**config.mk**
```make
export PLATFORM = asap7
export DESIGN_NAME = vga_text_renderer
export DESIGN_NICKNAME = d
export VERILOG_FILES = /design/src/rtl/vga_text_renderer.sv
export SDC_FILE = /design/constraint.sdc
export NUM_CORES = 1
export LEC_CHECK = 0
export BUFFER_PORTS_ARGS = -buffer_cell BUFx2_ASAP7_75t_R
export CAP_MARGIN = 20
export CORE_MARGIN = 0.75
export CORE_UTILIZATION = 60
export CORNER = TC
export CTS_BUF_LIST = BUFx2_ASAP7_75t_R BUFx4_ASAP7_75t_R BUFx8_ASAP7_75t_R
export CTS_CLUSTER_DIAMETER = 50
export DETAILED_ROUTE_END_ITERATION = 8
export PLACE_DENSITY = 0.9
export REMOVE_ABC_BUFFERS = 1
export SLEW_MARGIN = 20
export SYNTH_ARGS = -nofsm -noshare
export SYNTH_HDL_FRONTEND = slang
export SYNTH_HIERARCHICAL = 1
export SYNTH_MINIMUM_KEEP_SIZE = 0
export SYNTH_SLANG_ARGS = --single-unit
```
**constraint.sdc**
```tcl
# times in ps, capacitances in fF
create_clock -name clk -period 593 [get_ports clk]
set_input_delay 59.3 -clock clk [delete_from_list [all_inputs] [get_ports clk]]
set_output_delay 59.3 -clock clk [all_outputs]
set_load 5 [all_outputs]
```
**src/rtl/vga_text_renderer.sv**
```systemverilog
// Text-mode pixel renderer: maps line/column to a character cell, looks the
// symbol up in a self-clearing text buffer and drives a 3-stage RGB pipeline.

module fontMem (
  input  logic [2:0] px,
  input  logic [3:0] py,
  input  logic [7:0] symbolCode,
  output logic       onoff
);
  // 8x16 glyphs, glyph row 0 in the top byte, pixel 0 in bit 7 of each row.
  localparam logic [127:0] G_0 = 128'h0000_7CC6_C6CE_DEF6_E6C6_C67C_0000_0000;
  localparam logic [127:0] G_1 = 128'h0000_1838_7818_1818_1818_187E_0000_0000;
  localparam logic [127:0] G_2 = 128'h0000_7CC6_060C_1830_60C0_C6FE_0000_0000;
  localparam logic [127:0] G_3 = 128'h0000_7CC6_0606_3C06_0606_C67C_0000_0000;
  localparam logic [127:0] G_4 = 128'h0000_0C1C_3C6C_CCFE_0C0C_0C1E_0000_0000;
  localparam logic [127:0] G_5 = 128'h0000_FEC0_C0C0_FC06_0606_C67C_0000_0000;
  localparam logic [127:0] G_6 = 128'h0000_3860_C0C0_FCC6_C6C6_C67C_0000_0000;
  localparam logic [127:0] G_7 = 128'h0000_FEC6_0606_0C18_3030_3030_0000_0000;
  localparam logic [127:0] G_8 = 128'h0000_7CC6_C6C6_7CC6_C6C6_C67C_0000_0000;
  localparam logic [127:0] G_9 = 128'h0000_7CC6_C6C6_7E06_0606_0C78_0000_0000;
  localparam logic [127:0] G_A = 128'h0000_1038_6CC6_C6FE_C6C6_C6C6_0000_0000;
  localparam logic [127:0] G_B = 128'h0000_FC66_6666_7C66_6666_66FC_0000_0000;
  localparam logic [127:0] G_C = 128'h0000_3C66_C2C0_C0C0_C0C2_663C_0000_0000;
  localparam logic [127:0] G_D = 128'h0000_F86C_6666_6666_6666_6CF8_0000_0000;
  localparam logic [127:0] G_E = 128'h0000_FE66_6268_7868_6062_66FE_0000_0000;
  localparam logic [127:0] G_F = 128'h0000_FE66_6268_7868_6060_60F0_0000_0000;
  localparam logic [127:0] G_BLOCK = '1;

  logic [127:0] glyph;
  logic [7:0]   row;

  always_comb begin
    case (symbolCode)
      8'h30:   glyph = G_0;
      8'h31:   glyph = G_1;
      8'h32:   glyph = G_2;
      8'h33:   glyph = G_3;
      8'h34:   glyph = G_4;
      8'h35:   glyph = G_5;
      8'h36:   glyph = G_6;
      8'h37:   glyph = G_7;
      8'h38:   glyph = G_8;
      8'h39:   glyph = G_9;
      8'h41:   glyph = G_A;
      8'h42:   glyph = G_B;
      8'h43:   glyph = G_C;
      8'h44:   glyph = G_D;
      8'h45:   glyph = G_E;
      8'h46:   glyph = G_F;
      8'hDB:   glyph = G_BLOCK;
      default: glyph = '0;
    endcase
    row   = 8'(glyph >> {(4'd15 - py), 3'b000});
    onoff = row[3'd7 - px];
  end
endmodule

module vga_text_renderer #(
  parameter int unsigned COLS         = 20,
  parameter int unsigned ROWS         = 8,
  parameter int unsigned SCALE_LOG2   = 3,
  parameter int unsigned H_ACTIVE     = 1280,
  parameter int unsigned V_ACTIVE     = 1024,
  parameter int unsigned BLINK_FRAMES = 32,
  localparam int unsigned N           = COLS * ROWS,
  localparam int unsigned ADDR_W      = $clog2(N)
) (
  input  logic              clk,
  input  logic              reset,
  input  logic [11:0]       line,
  input  logic [11:0]       column,
  input  logic [11:0]       fg_color,
  input  logic [11:0]       bg_color,
  input  logic              wr_en,
  input  logic [ADDR_W-1:0] wr_addr,
  input  logic [7:0]        wr_data,
  input  logic              cursor_en,
  input  logic [ADDR_W-1:0] cursor_addr,
  output logic              busy,
  output logic [11:0]       RGBsig
);
  localparam int unsigned FC_W = (BLINK_FRAMES > 1) ? $clog2(BLINK_FRAMES) : 1;

  typedef enum logic {CLEAR, RUN} state_t;

  state_t            state, state_n;
  logic [ADDR_W-1:0] clr_addr;
  logic              clr_we;

  always_ff @(posedge clk) begin
    if (reset) state <= CLEAR;
    else       state <= state_n;
  end

  always_comb begin
    state_n = state;
    case (state)
      CLEAR:   if (clr_addr == ADDR_W'(N - 1)) state_n = RUN;
      RUN:     state_n = RUN;
      default: state_n = CLEAR;
    endcase
  end

  always_comb begin
    busy   = (state == CLEAR);
    clr_we = (state == CLEAR);
  end

  always_ff @(posedge clk) begin
    if (reset)               clr_addr <= '0;
    else if (state == CLEAR) clr_addr <= clr_addr + 1'b1;
  end

  // Writes are registered one cycle before reaching the array so that a
  // lookup issued in the same cycle as a write still reads the old symbol.
  logic              we_c, we_q;
  logic [ADDR_W-1:0] wa_c, wa_q;
  logic [7:0]        wd_c, wd_q;

  always_comb begin
    we_c = clr_we || (state == RUN && wr_en && 32'(wr_addr) < N);
    wa_c = clr_we ? clr_addr : wr_addr;
    wd_c = clr_we ? 8'h20 : wr_data;
  end

  always_ff @(posedge clk) begin
    if (reset) begin
      we_q <= 1'b0;
      wa_q <= '0;
      wd_q <= '0;
    end else begin
      we_q <= we_c;
      wa_q <= wa_c;
      wd_q <= wd_c;
    end
  end

  logic [11:0]       cx, cy;
  logic [2:0]        px1;
  logic [3:0]        py1;
  logic              act1, cur1;
  logic [ADDR_W-1:0] addr1;

  always_comb begin
    cx    = column >> (3 + SCALE_LOG2);
    cy    = line >> (4 + SCALE_LOG2);
    px1   = 3'(column >> SCALE_LOG2);
    py1   = 4'(line >> SCALE_LOG2);
    act1  = (32'(line) < V_ACTIVE) && (32'(column) < H_ACTIVE) &&
            (32'(cx) < COLS) && (32'(cy) < ROWS);
    addr1 = ADDR_W'(32'(cy) * COLS + 32'(cx));
    cur1  = cursor_en && (addr1 == cursor_addr);
  end

  logic [ADDR_W-1:0] s1_addr;
  logic [2:0]        s1_px, s2_px;
  logic [3:0]        s1_py, s2_py;
  logic              s1_active, s1_cur, s2_active, s2_cur;
  logic [7:0]        symbolCode;
  logic [7:0]        tbuf [N];

  always_ff @(posedge clk) begin
    if (reset) begin
      s1_active <= 1'b0;
      s1_cur    <= 1'b0;
      s1_addr   <= '0;
      s1_px     <= '0;
      s1_py     <= '0;
      s2_active <= 1'b0;
      s2_cur    <= 1'b0;
      s2_px     <= '0;
      s2_py     <= '0;
    end else begin
      s1_active <= act1 && (state == RUN);
      s1_cur    <= cur1;
      s1_addr   <= act1 ? addr1 : '0;
      s1_px     <= px1;
      s1_py     <= py1;
      s2_active <= s1_active;
      s2_cur    <= s1_cur;
      s2_px     <= s1_px;
      s2_py     <= s1_py;
    end
  end

  always_ff @(posedge clk) begin
    if (we_q) tbuf[wa_q] <= wd_q;
    symbolCode <= tbuf[s1_addr];
  end

  logic             at00, prev00, tick, blink_phase;
  logic [FC_W-1:0]  frame_cnt;

  always_comb begin
    at00 = (line == 12'd0) && (column == 12'd0);
    tick = at00 && !prev00;
  end

  always_ff @(posedge clk) begin
    if (reset) begin
      prev00      <= 1'b0;
      frame_cnt   <= '0;
      blink_phase <= 1'b0;
    end else begin
      prev00 <= at00;
      if (tick) begin
        if (frame_cnt == FC_W'(BLINK_FRAMES - 1)) begin
          frame_cnt   <= '0;
          blink_phase <= ~blink_phase;
        end else begin
          frame_cnt <= frame_cnt + 1'b1;
        end
      end
    end
  end

  logic onoff;

  fontMem u_font (
    .px         (s2_px),
    .py         (s2_py),
    .symbolCode (symbolCode),
    .onoff      (onoff)
  );

  always_ff @(posedge clk) begin
    if (reset)                            RGBsig <= '0;
    else if (state != RUN || !s2_active)  RGBsig <= '0;
    else if (onoff ^ (s2_cur && blink_phase)) RGBsig <= fg_color;
    else                                  RGBsig <= bg_color;
  end
endmodule

```
==> results of run 1 <==
==> worst reg2reg max path, delay by kind of cell (launching register included) <==
kind	cells	stage delay, ps
AOI/OAI and AO/OA	3	99
xor gates and xnor gates	1	51
buffers and inverters	2	59
DFF	1	49
and+or+nand+nor	8	302
==> layout make-up <==
type | instances | area, sq um
Sequential cell | 1359 | 397
Timing Repair Buffer | 364 | 34.3
Tap cell | 371 | 10.8
Fill cell | 7021 | 601
Inverter | 432 | 19.3
Clock buffer | 256 | 38.0
Multi-Input combinational cell | 5024 | 507
Clock inverter | 17 | 1.20
==> cell families (layout without fill, tap and decap cells) <==
logic type	count (synthesis)	count (layout)
flops	1359	1359
compound gates	2335	2335
simple gates	2660	2660
fa+ha+maj	6	6
xor+xnor	23	23
buf+inv	1129	1069
==> cells in the mapped netlist, types with 29 or more instances <==
library cell and instances:
OR3x1 203, AND3x1 626, AOI21x1 825, OAI21x1 67, INVx1 430, OA211x2 483
AND2x2 496, OR2x2 213, AOI211x1 102, OA33x2 29, BUFx2 666, NAND2x1 867
AO21x1 262, OA21x2 491, OR4x1 89, NOR2x1 112, DFFHQNx1 1359
==> state kept, by name, summed over array words and instances (netlist names), 5 cells and up <==
name	flops
wa_q	8
RGBsig	12
s1_addr	8
tbuf	1280
frame_cnt	5
clr_addr	8
wd_q	8
symbolCode	8
==> routing by layer <==
metal	up-vias	wire length, microns
M1	25400	-
M2	37600	7180
M3	6206	11300
M4	577	3780
M5	11	607
M6	0	4
M7	-	0
==> through the flow <==
step                      hold WS (ps)  TNS [ps]
after floorplan                   47.7    -23918
after global placement            49.1         0
after detailed placement          50.4         0
after CTS                        0.352         0
after global routing              3.13         0
final                             8.09         0
==> final timing paths <==
kind | end | start
setup / recovery | RGBsig[1] | symbolCode[2]
hold / removal | s1_addr[5] | column[11]
setup reg to reg | RGBsig[1] | symbolCode[2]
hold reg to reg | s2_cur | s1_cur
==> repair_timing <==
| action | CTS | global route |
|---|---|---|
| hold endpoints to repair | 54 | 1 |
| endpoints found under the setup margin | 0 | 12 |
| hold buffers | 116 | 1 |
| gates resized for setup | 0 | 2 |
==> power by group <==
group	total [mW]	switching (mW)	internal [mW]
clock	2.16	0.966	1.19
combinational	0.340	0.177	0.163
sequential	2.81	0.0306	2.78
==> flow_summary.toml, run 1 <==
[drt]
drt-pass1-iter-count = 5
routed_wl_mm = 22.9
postRouteAntennaNets = 0
post_drt_wl_per_cell_microns = 2.92
avgViaCountPerCell = 8.92
remaining_drc_errors = 0
drt-initial-drc-count = 2098
vias = 69800

[setup_path]
cp.arrival_ps = 672
endpoint_kind = "register"
worstPathMaxFanout = 19
cp-start-kind = "register"
critPathMaxStageDelay_ps = 53
reg2reg_depth = 14
required_ps = 687
crit_chain = "INVx1, INVx1, AND5x1, AND2x2, OR4x1, OA33x2, OR4x1, AND4x1, OR4x1, OA211x2, XOR2x2, AND2x2, AO21x1, AND2x2"
cp_num_buf_inv = 2
rrSetupSlack_ps = 15
critical-path-slowest-cell = "AND2x2"
critPathKind = "register to register"
critical-path-top-delay-family = "simple AND/OR/NAND/NOR gates"
cp_num_cells = 14

[place]
place_area_sq_um = 958
io_buffer_count = 88
place_ws_ps = 15.9
dp_cells = 7428
post-dp-hpwl_mm = 14.4
gp_congestion = 0.620

[clocking]
cts_setup_buffers = 0
clockBufferDepth = 3
path_clk_slew_ps = 16
clock_sinks = 1359
root_buffer = "BUFx8"
cts_tree = "built"
cts_buffers = 155
cts.htree.levels = 4
clk_latency_ps = 112

[outcome]
status = "finished, final reports clean"

[yosys]
synth-xor-area-share = 0.00379
synth_ff_type = "DFFHQNx1"
synthSimpleGateAreaFrac = 0.242
syn_area_per_cell_sq_um = 0.130
post_synth_fa_ha_maj_area_fraction = 0.00103
ys_warn_count = 33
synthDistinctLibCells = 46
synthArstFlopShare = 0
synth_seq_area_share = 0.407
synth_area_leaders = "DFFHQNx1, AOI21x1, NAND2x1"
ys_seq_elements = 1359
syn-cell-area_sq_um = 973
synth_comb_area_leader = "compound AO/OA/AOI/OAI gates"
synth-compound-area-share = 0.274
synthCells = 7512
synth_top_cell_by_area = "DFFHQNx1"
synth_top_area_frac = 0.407

[floorplan]
die-area_sq_mm = 0.00175
coreArea_sq_mm = 0.00161
die_y_microns = 41.8
die_w_microns = 41.8
initial_utilization = 0.606
ioPinCount = 89
rows = 148

[finish]
mostFrequentLayoutCell = "DFFHQNx1"
layout-drive-gt1-share = 0.326
instances_no_fill = 7823
layout_common_cells = "DFFHQNx1, NAND2x1, AOI21x1"
final_cell_area_sq_mm = 0.00101
antenna_cells = 0
syn2layout_area_growth_pct = 3.43
utilization = 0.626
nNetsFinal = 7415

[global_route]
use_m2 = 0.353
grt_pass1_vias = 61800
grtUsagem4 = 0.0449
grt.busiest_layer = "M2"
grt_max_degree = 136
grt_pass1_wl_mm = 34.3
grtUsageTotal = 0.152
grt.overflow.total = 0
m3_usage = 0.313

[sta]
finClkSkew_ps = 9.06
timing.fmax_mhz = 1730
hold_violations = 0
rsz0062_at_grt = "false"
maxSlewHeadroom = 0.102
drv_slew = 0
worstMarginPinSlew_ps = 287
setup_slack_ps = 14.8
period_needed_ps = 578
setup_violations = 0
fin_crit_sh = 0.975

[pwr]
ir_worst_vdd_v = 0.00245
p_leak_nw = 1090
finalPower_mw = 5.31
powerDensity_mw_per_mm2 = 5280

[job]
drv_cap = 0

[min_path]
hold-path-cell-count = 3
holdCritPathClass = "input port to register"
No activity file was read; power rests on OpenSTA's default activity.
==> run 2: changes to the inputs <==
==> constraint.sdc (replaced) <==
# times in ps, capacitances in fF
create_clock -name clk -period 593 [get_ports clk]
set_input_delay 118.6 -clock clk [delete_from_list [all_inputs] [get_ports clk]]
set_output_delay 118.6 -clock clk [all_outputs]
set_load 5 [all_outputs]
==> flow_summary.toml, run 2 (synthesis gave the netlist of run 1 again) <==
[sta]
setup_violations = 0
maxSlewHeadroom = 0.222
holdWs_ps = 29.0
worstMarginPinSlew_ps = 249
drv_slew = 0
timing.fmax_mhz = 1730
hold_violations = 0
fin_crit_sh = 0.972
period_needed_ps = 576
finClkSkew_ps = 8.65
tns_ps = 0
rsz0062_at_grt = "false"
setup_slack_ps = 16.5

[pwr]
ir_worst_vdd_v = 0.00198
p_leak_nw = 1080
powerDensity_mw_per_mm2 = 5370

[setup_path]
required_ps = 685
critical-path-top-delay-family = "simple AND/OR/NAND/NOR gates"
cp-start-kind = "register"
critPathMaxStageDelay_ps = 53
critPathKind = "register to register"
cp.arrival_ps = 669
critical-path-slowest-cell = "AND2x2"
endpoint_kind = "register"
worstPathMaxFanout = 19
cp_num_buf_inv = 2
crit_chain = "INVx1, INVx1, AND5x1, AND2x2, OR4x1, OA33x2, OR4x1, AND4x1, OR4x1, OA211x2, XOR2x2, AND2x2, AO21x1, AND2x2"

[clocking]
cts_setup_buffers = 0
path_clk_slew_ps = 16
cts.htree.levels = 4
root_buffer = "BUFx8"
cts_resized = 0
clock_sinks = 1359
cts_tree = "built"
clockBufferDepth = 3
hold_buffers = 0
cts_buffers = 154
clk_latency_ps = 110

[floorplan]
initial_utilization = 0.606
ioPinCount = 89
die_w_microns = 41.8
die-area_sq_mm = 0.00175
die_y_microns = 41.8
rows = 148
coreArea_sq_mm = 0.00161

[drt]
drt-initial-drc-count = 1942
drt-pass1-iter-count = 7
routed_wl_mm = 22.6
post_drt_wl_per_cell_microns = 2.93
postRouteAntennaNets = 0
vias = 69000
avgViaCountPerCell = 8.95
remaining_drc_errors = 0

[global_route]
grt_pass1_wl_mm = 33.9
grt_max_degree = 123
grt_pass1_vias = 60900
grt.overflow.total = 0
grtUsageTotal = 0.150

[finish]
mostFrequentLayoutCell = "DFFHQNx1"
layout_common_cells = "DFFHQNx1, NAND2x1, AOI21x1"
antenna_cells = 0
layout-drive-gt1-share = 0.315
largest_reg_flops = 1280
nNetsFinal = 7301
instances_no_fill = 7711
num-fill-cells = 7130
final_cell_area_sq_um = 1000
reg_top3 = "tbuf x1280, RGBsig x12"
regMostFlops = "tbuf"
syn2layout_area_growth_pct = 2.72

[place]
place_ws_ps = 11.5
io_buffer_count = 88
dp_cells = 7435
gp_congestion = 0.623
post-dp-hpwl_mm = 14.5
place_area_sq_um = 958

[outcome]
status = "finished, final reports clean"

[job]
drv_cap = 0

[min_path]
holdCritPathClass = "input port to register"
-- run 2: worst register-to-register path: stages, from the launching register on --
cell and delay, ps:
DFFHQNx1 48, INVx1 24, INVx1 35, AND5x1 49, AND2x2 54, OR4x1 55
OA33x2 43, OR4x1 39, AND4x1 21, OR4x1 35, OA211x2 40, XOR2x2 52
AND2x2 30, AO21x1 16, AND2x2 20
-- run 2: layout make-up --
cell class | instances | area, sq um | share of cell area
Multi-Input combinational cell | 5024 | 507 | 0.507
Sequential cell | 1359 | 397 | 0.397
Clock buffer | 259 | 40.0 | 0.0400
Timing Repair Buffer | 251 | 25.2 | 0.0252
Inverter | 432 | 19.3 | 0.0193
Tap cell | 371 | 10.8 | 0.0108
Clock inverter | 15 | 1.28 | 0.00128
-- run 2: final timing paths --
path                                    start   endpoint  slack, ps  cells after the start
worst max-delay path            symbolCode[2]  RGBsig[1]         17                     14
worst min-delay path               wr_data[3]    wd_q[3]         29                      2
worst max register to register  symbolCode[2]  RGBsig[1]         17                     14
worst min register to register       s1_py[0]   s2_py[0]         46                      1
-- run 2: per-layer routing --
metal | share of wire | track usage | routed length (microns)
M4 | 0.16 | 0.0454 | 3710
M5 | 0.027 | 0.0281 | 614
M6 | 0.00022 | 0 | 5
M7 | 0 | 0 | 0
M2 | 0.32 | 0.350 | 7140
M3 | 0.49 | 0.308 | 11100
-- run 2: through the flow --
step	utilization	power, mW
final	0.622	5.37
after global routing	0.622	5.46
after CTS	0.621	5.36
after detailed placement	0.596	3.22
after global placement	0.596	3.22
after floorplan	-	3.18
-- run 2: where the power goes --
| part | internal (mW) | switching, mW | total (mW) |
|---|---|---|---|
| combinational | 0.154 | 0.172 | 0.327 |
| sequential | 2.78 | 0.0318 | 2.82 |
| clock | 1.27 | 0.965 | 2.23 |
==> run 3: changes to the inputs <==
--- a/config.mk
+++ b/config.mk
@@ -5,6 +5,7 @@
 export SDC_FILE = /design/constraint.sdc
 export NUM_CORES = 1
 export LEC_CHECK = 0
+export ABC_AREA = 1
 export BUFFER_PORTS_ARGS = -buffer_cell BUFx2_ASAP7_75t_R
 export CAP_MARGIN = 20
 export CORE_MARGIN = 0.75
==> flow_summary.toml, run 3 <==
[finish]
multiInputGateArea_sq_um = 527
utilization = 0.612
regMostFlops = "tbuf"
instances_no_fill = 8149
nNetsFinal = 7741
reg_top3 = "tbuf x1280, RGBsig x12"
largest_reg_flops = 1280
mostFrequentLayoutCell = "DFFHQNx1"
syn2layout_area_growth_pct = 1.33
antenna_cells = 0
num-fill-cells = 7579
ff_latch_area_sq_um = 397
layout-drive-gt1-share = 0.234
layout_common_cells = "DFFHQNx1, NAND2x1, AO21x1"

[min_path]
hold-path-cell-count = 2
holdCritPathClass = "input port to register"

[pwr]
p_clk_frac = 0.407
power_switching_share = 0.225
powerDensity_mw_per_mm2 = 5150
p_int_mw = 4.08
p_leak_nw = 1060
p_comb_frac = 0.063
ir_worst_vdd_v = 0.00246
p_sw_mw = 1.18
seqPwrFrac = 0.529

[drt]
remaining_drc_errors = 0
post_drt_wl_per_cell_microns = 2.73
routed_wl_mm = 22.2
postRouteAntennaNets = 0
drt-pass1-iter-count = 4
vias = 68000
avgViaCountPerCell = 8.35
drt-initial-drc-count = 1530

[setup_path]
critical-path-slowest-cell = "DFFHQNx1"
rrSetupSlack_ps = 29
cp_num_cells = 21
cp.arrival_ps = 659
worstPathMaxFanout = 13
endpoint_kind = "register"
path_common_cell = "NOR2x1"
reg2reg_depth = 21
critical-path-top-delay-family = "simple AND/OR/NAND/NOR gates"
required_ps = 688
crit_chain = "INVx1, INVx3, NOR2x1, NAND2x1, AO21x1, NAND2x2, NOR2x2, AO21x1, NAND2x1, NOR2x1, NOR2x1, NOR2x1, OAI21x1, AOI21x1, NOR2x2, INVx1, OR3x1, AND2x2, INVx2, OA21x2, OA21x2"
cp-start-kind = "register"
critPathMaxStageDelay_ps = 48
critPathKind = "register to register"
cp_num_buf_inv = 4

[global_route]
grt_pass1_vias = 60500
grt_pass1_wl_mm = 33.6
grtUsageTotal = 0.145
grt.overflow.total = 0
grt_max_degree = 166

[job]
drv_cap = 0

[floorplan]
coreArea_sq_mm = 0.00167
die_w_microns = 42.5
die_y_microns = 42.5
initial_utilization = 0.604
rows = 151
ioPinCount = 89
die-area_sq_mm = 0.00181

[place]
io_buffer_count = 88
dp_cells = 7882
post-dp-hpwl_mm = 13.9
gp_congestion = 0.608

[sta]
period_needed_ps = 564
worstMarginPinSlew_ps = 302
fin_crit_sh = 0.952
finClkSkew_ps = 8.99
drv_slew = 0
maxSlewHeadroom = 0.0562
setup_violations = 0
rsz0062_at_grt = "false"
holdWs_ps = 24.8
hold_violations = 0
timing.fmax_mhz = 1770

[yosys]
synthDistinctLibCells = 44
synth_top_area_frac = 0.393
syn-cell-area_sq_mm = 0.00101
synth_ff_type = "DFFHQNx1"
ys_seq_elements = 1359
synthMostInstantiatedCell = "DFFHQNx1"
synth_seq_area_share = 0.393
synth_area_leaders = "DFFHQNx1, OA21x2, NAND2x1"
synth_common_cells = "DFFHQNx1, NAND2x1, AO21x1"
synth_top_cell_by_area = "DFFHQNx1"
ys_warn_count = 33
synthArstFlopShare = 0
syn_area_per_cell_sq_um = 0.127
synthCells = 7915

[clocking]
cts_buffers = 155
cts.htree.levels = 4
path_clk_slew_ps = 16
cts_tree = "built"
clock_sinks = 1359
clockBufferDepth = 3
clk_latency_ps = 114
cts_setup_buffers = 0
root_buffer = "BUFx8"

[outcome]
status = "finished, final reports clean"
[run 3: cell types whose count changed after synthesis, sizes merged, moves of 81 or more]
| cell | change |
|---|---|
| NAND2 | +440 |
| OA211 | -475 |
| AOI21 | -419 |
| OR4 | -81 |
| AO21 | +823 |
| AND2 | -429 |
| OR2 | -206 |
| INV | +128 |
| OR3 | -195 |
| AND3 | -579 |
| NOR2 | +702 |
| OA21 | +547 |
| OAI21 | +359 |
[run 3: per-stage QoR]
step	total power, mW	setup TNS [ps]	instance area (sq um)	worst slack, ps
floorplan	3.20	-132083	948	-3954
global placement	3.20	0	981	10.9
detailed placement	3.20	0	982	1.03
CTS	5.25	0	1020	2.06
global route	5.36	0	1020	6.31
finish	5.27	0	1020	28.7
[run 3: power by group through the flow]
stage               logic [mW]  clock network, mW  registers, mW
finish                   0.334               2.14           2.79
floorplan                0.318                  0           2.88
detailed placement       0.328                  0           2.87
CTS                      0.330               2.13           2.79
global placement         0.323                  0           2.87
global route             0.344               2.23           2.79
[run 3: cell families (layout without fill, tap and decap cells)]
group / after synthesis / after routing / share of synthesized area
AOI/OAI and AO/OA: 3038 / 3038 / 0.309
xor gates and xnor gates: 21 / 21 / 0.00334
adders and majority gates: 4 / 4 / 0.000738
and+or+nand+nor: 2298 / 2298 / 0.210
buffers and inverters: 1195 / 1051 / 0.0842
DFF: 1359 / 1359 / 0.393
[run 3: worst paths after layout]
check,startpoint,end
min,wr_data[3],wd_q[3]
max reg2reg,symbolCode[1],RGBsig[0]
min reg2reg,s1_px[2],s2_px[2]
max,symbolCode[1],RGBsig[0]
[run 3: final cells by class]
cell class | instances | area share
repair buffers | 225 | 0.0222
well taps | 378 | 0.0108
inverters | 560 | 0.0249
multi-input cells | 5361 | 0.516
clock buffers | 248 | 0.0368
clock inverters | 18 | 0.00118
flip-flops and latches | 1359 | 0.388
[run 3: per-layer routing]
layer | share of wire | routed length, microns | vias up | GRT usage
M2 | 0.34 | 7460 | 37000 | 0.344
M1 | - | - | 25400 | -
M6 | 0.00018 | 4 | 0 | 0
M3 | 0.49 | 10900 | 5187 | 0.298
M4 | 0.15 | 3240 | 479 | 0.0363
M5 | 0.028 | 614 | 8 | 0.0295
M7 | 0 | 0 | - | 0
[run 3: what timing repair did]
| item | in CTS | in global routing |
|---|---|---|
| setup endpoints to repair | 0 | 12 |
| hold buffers | 0 | 0 |
| resized for setup | 0 | 2 |
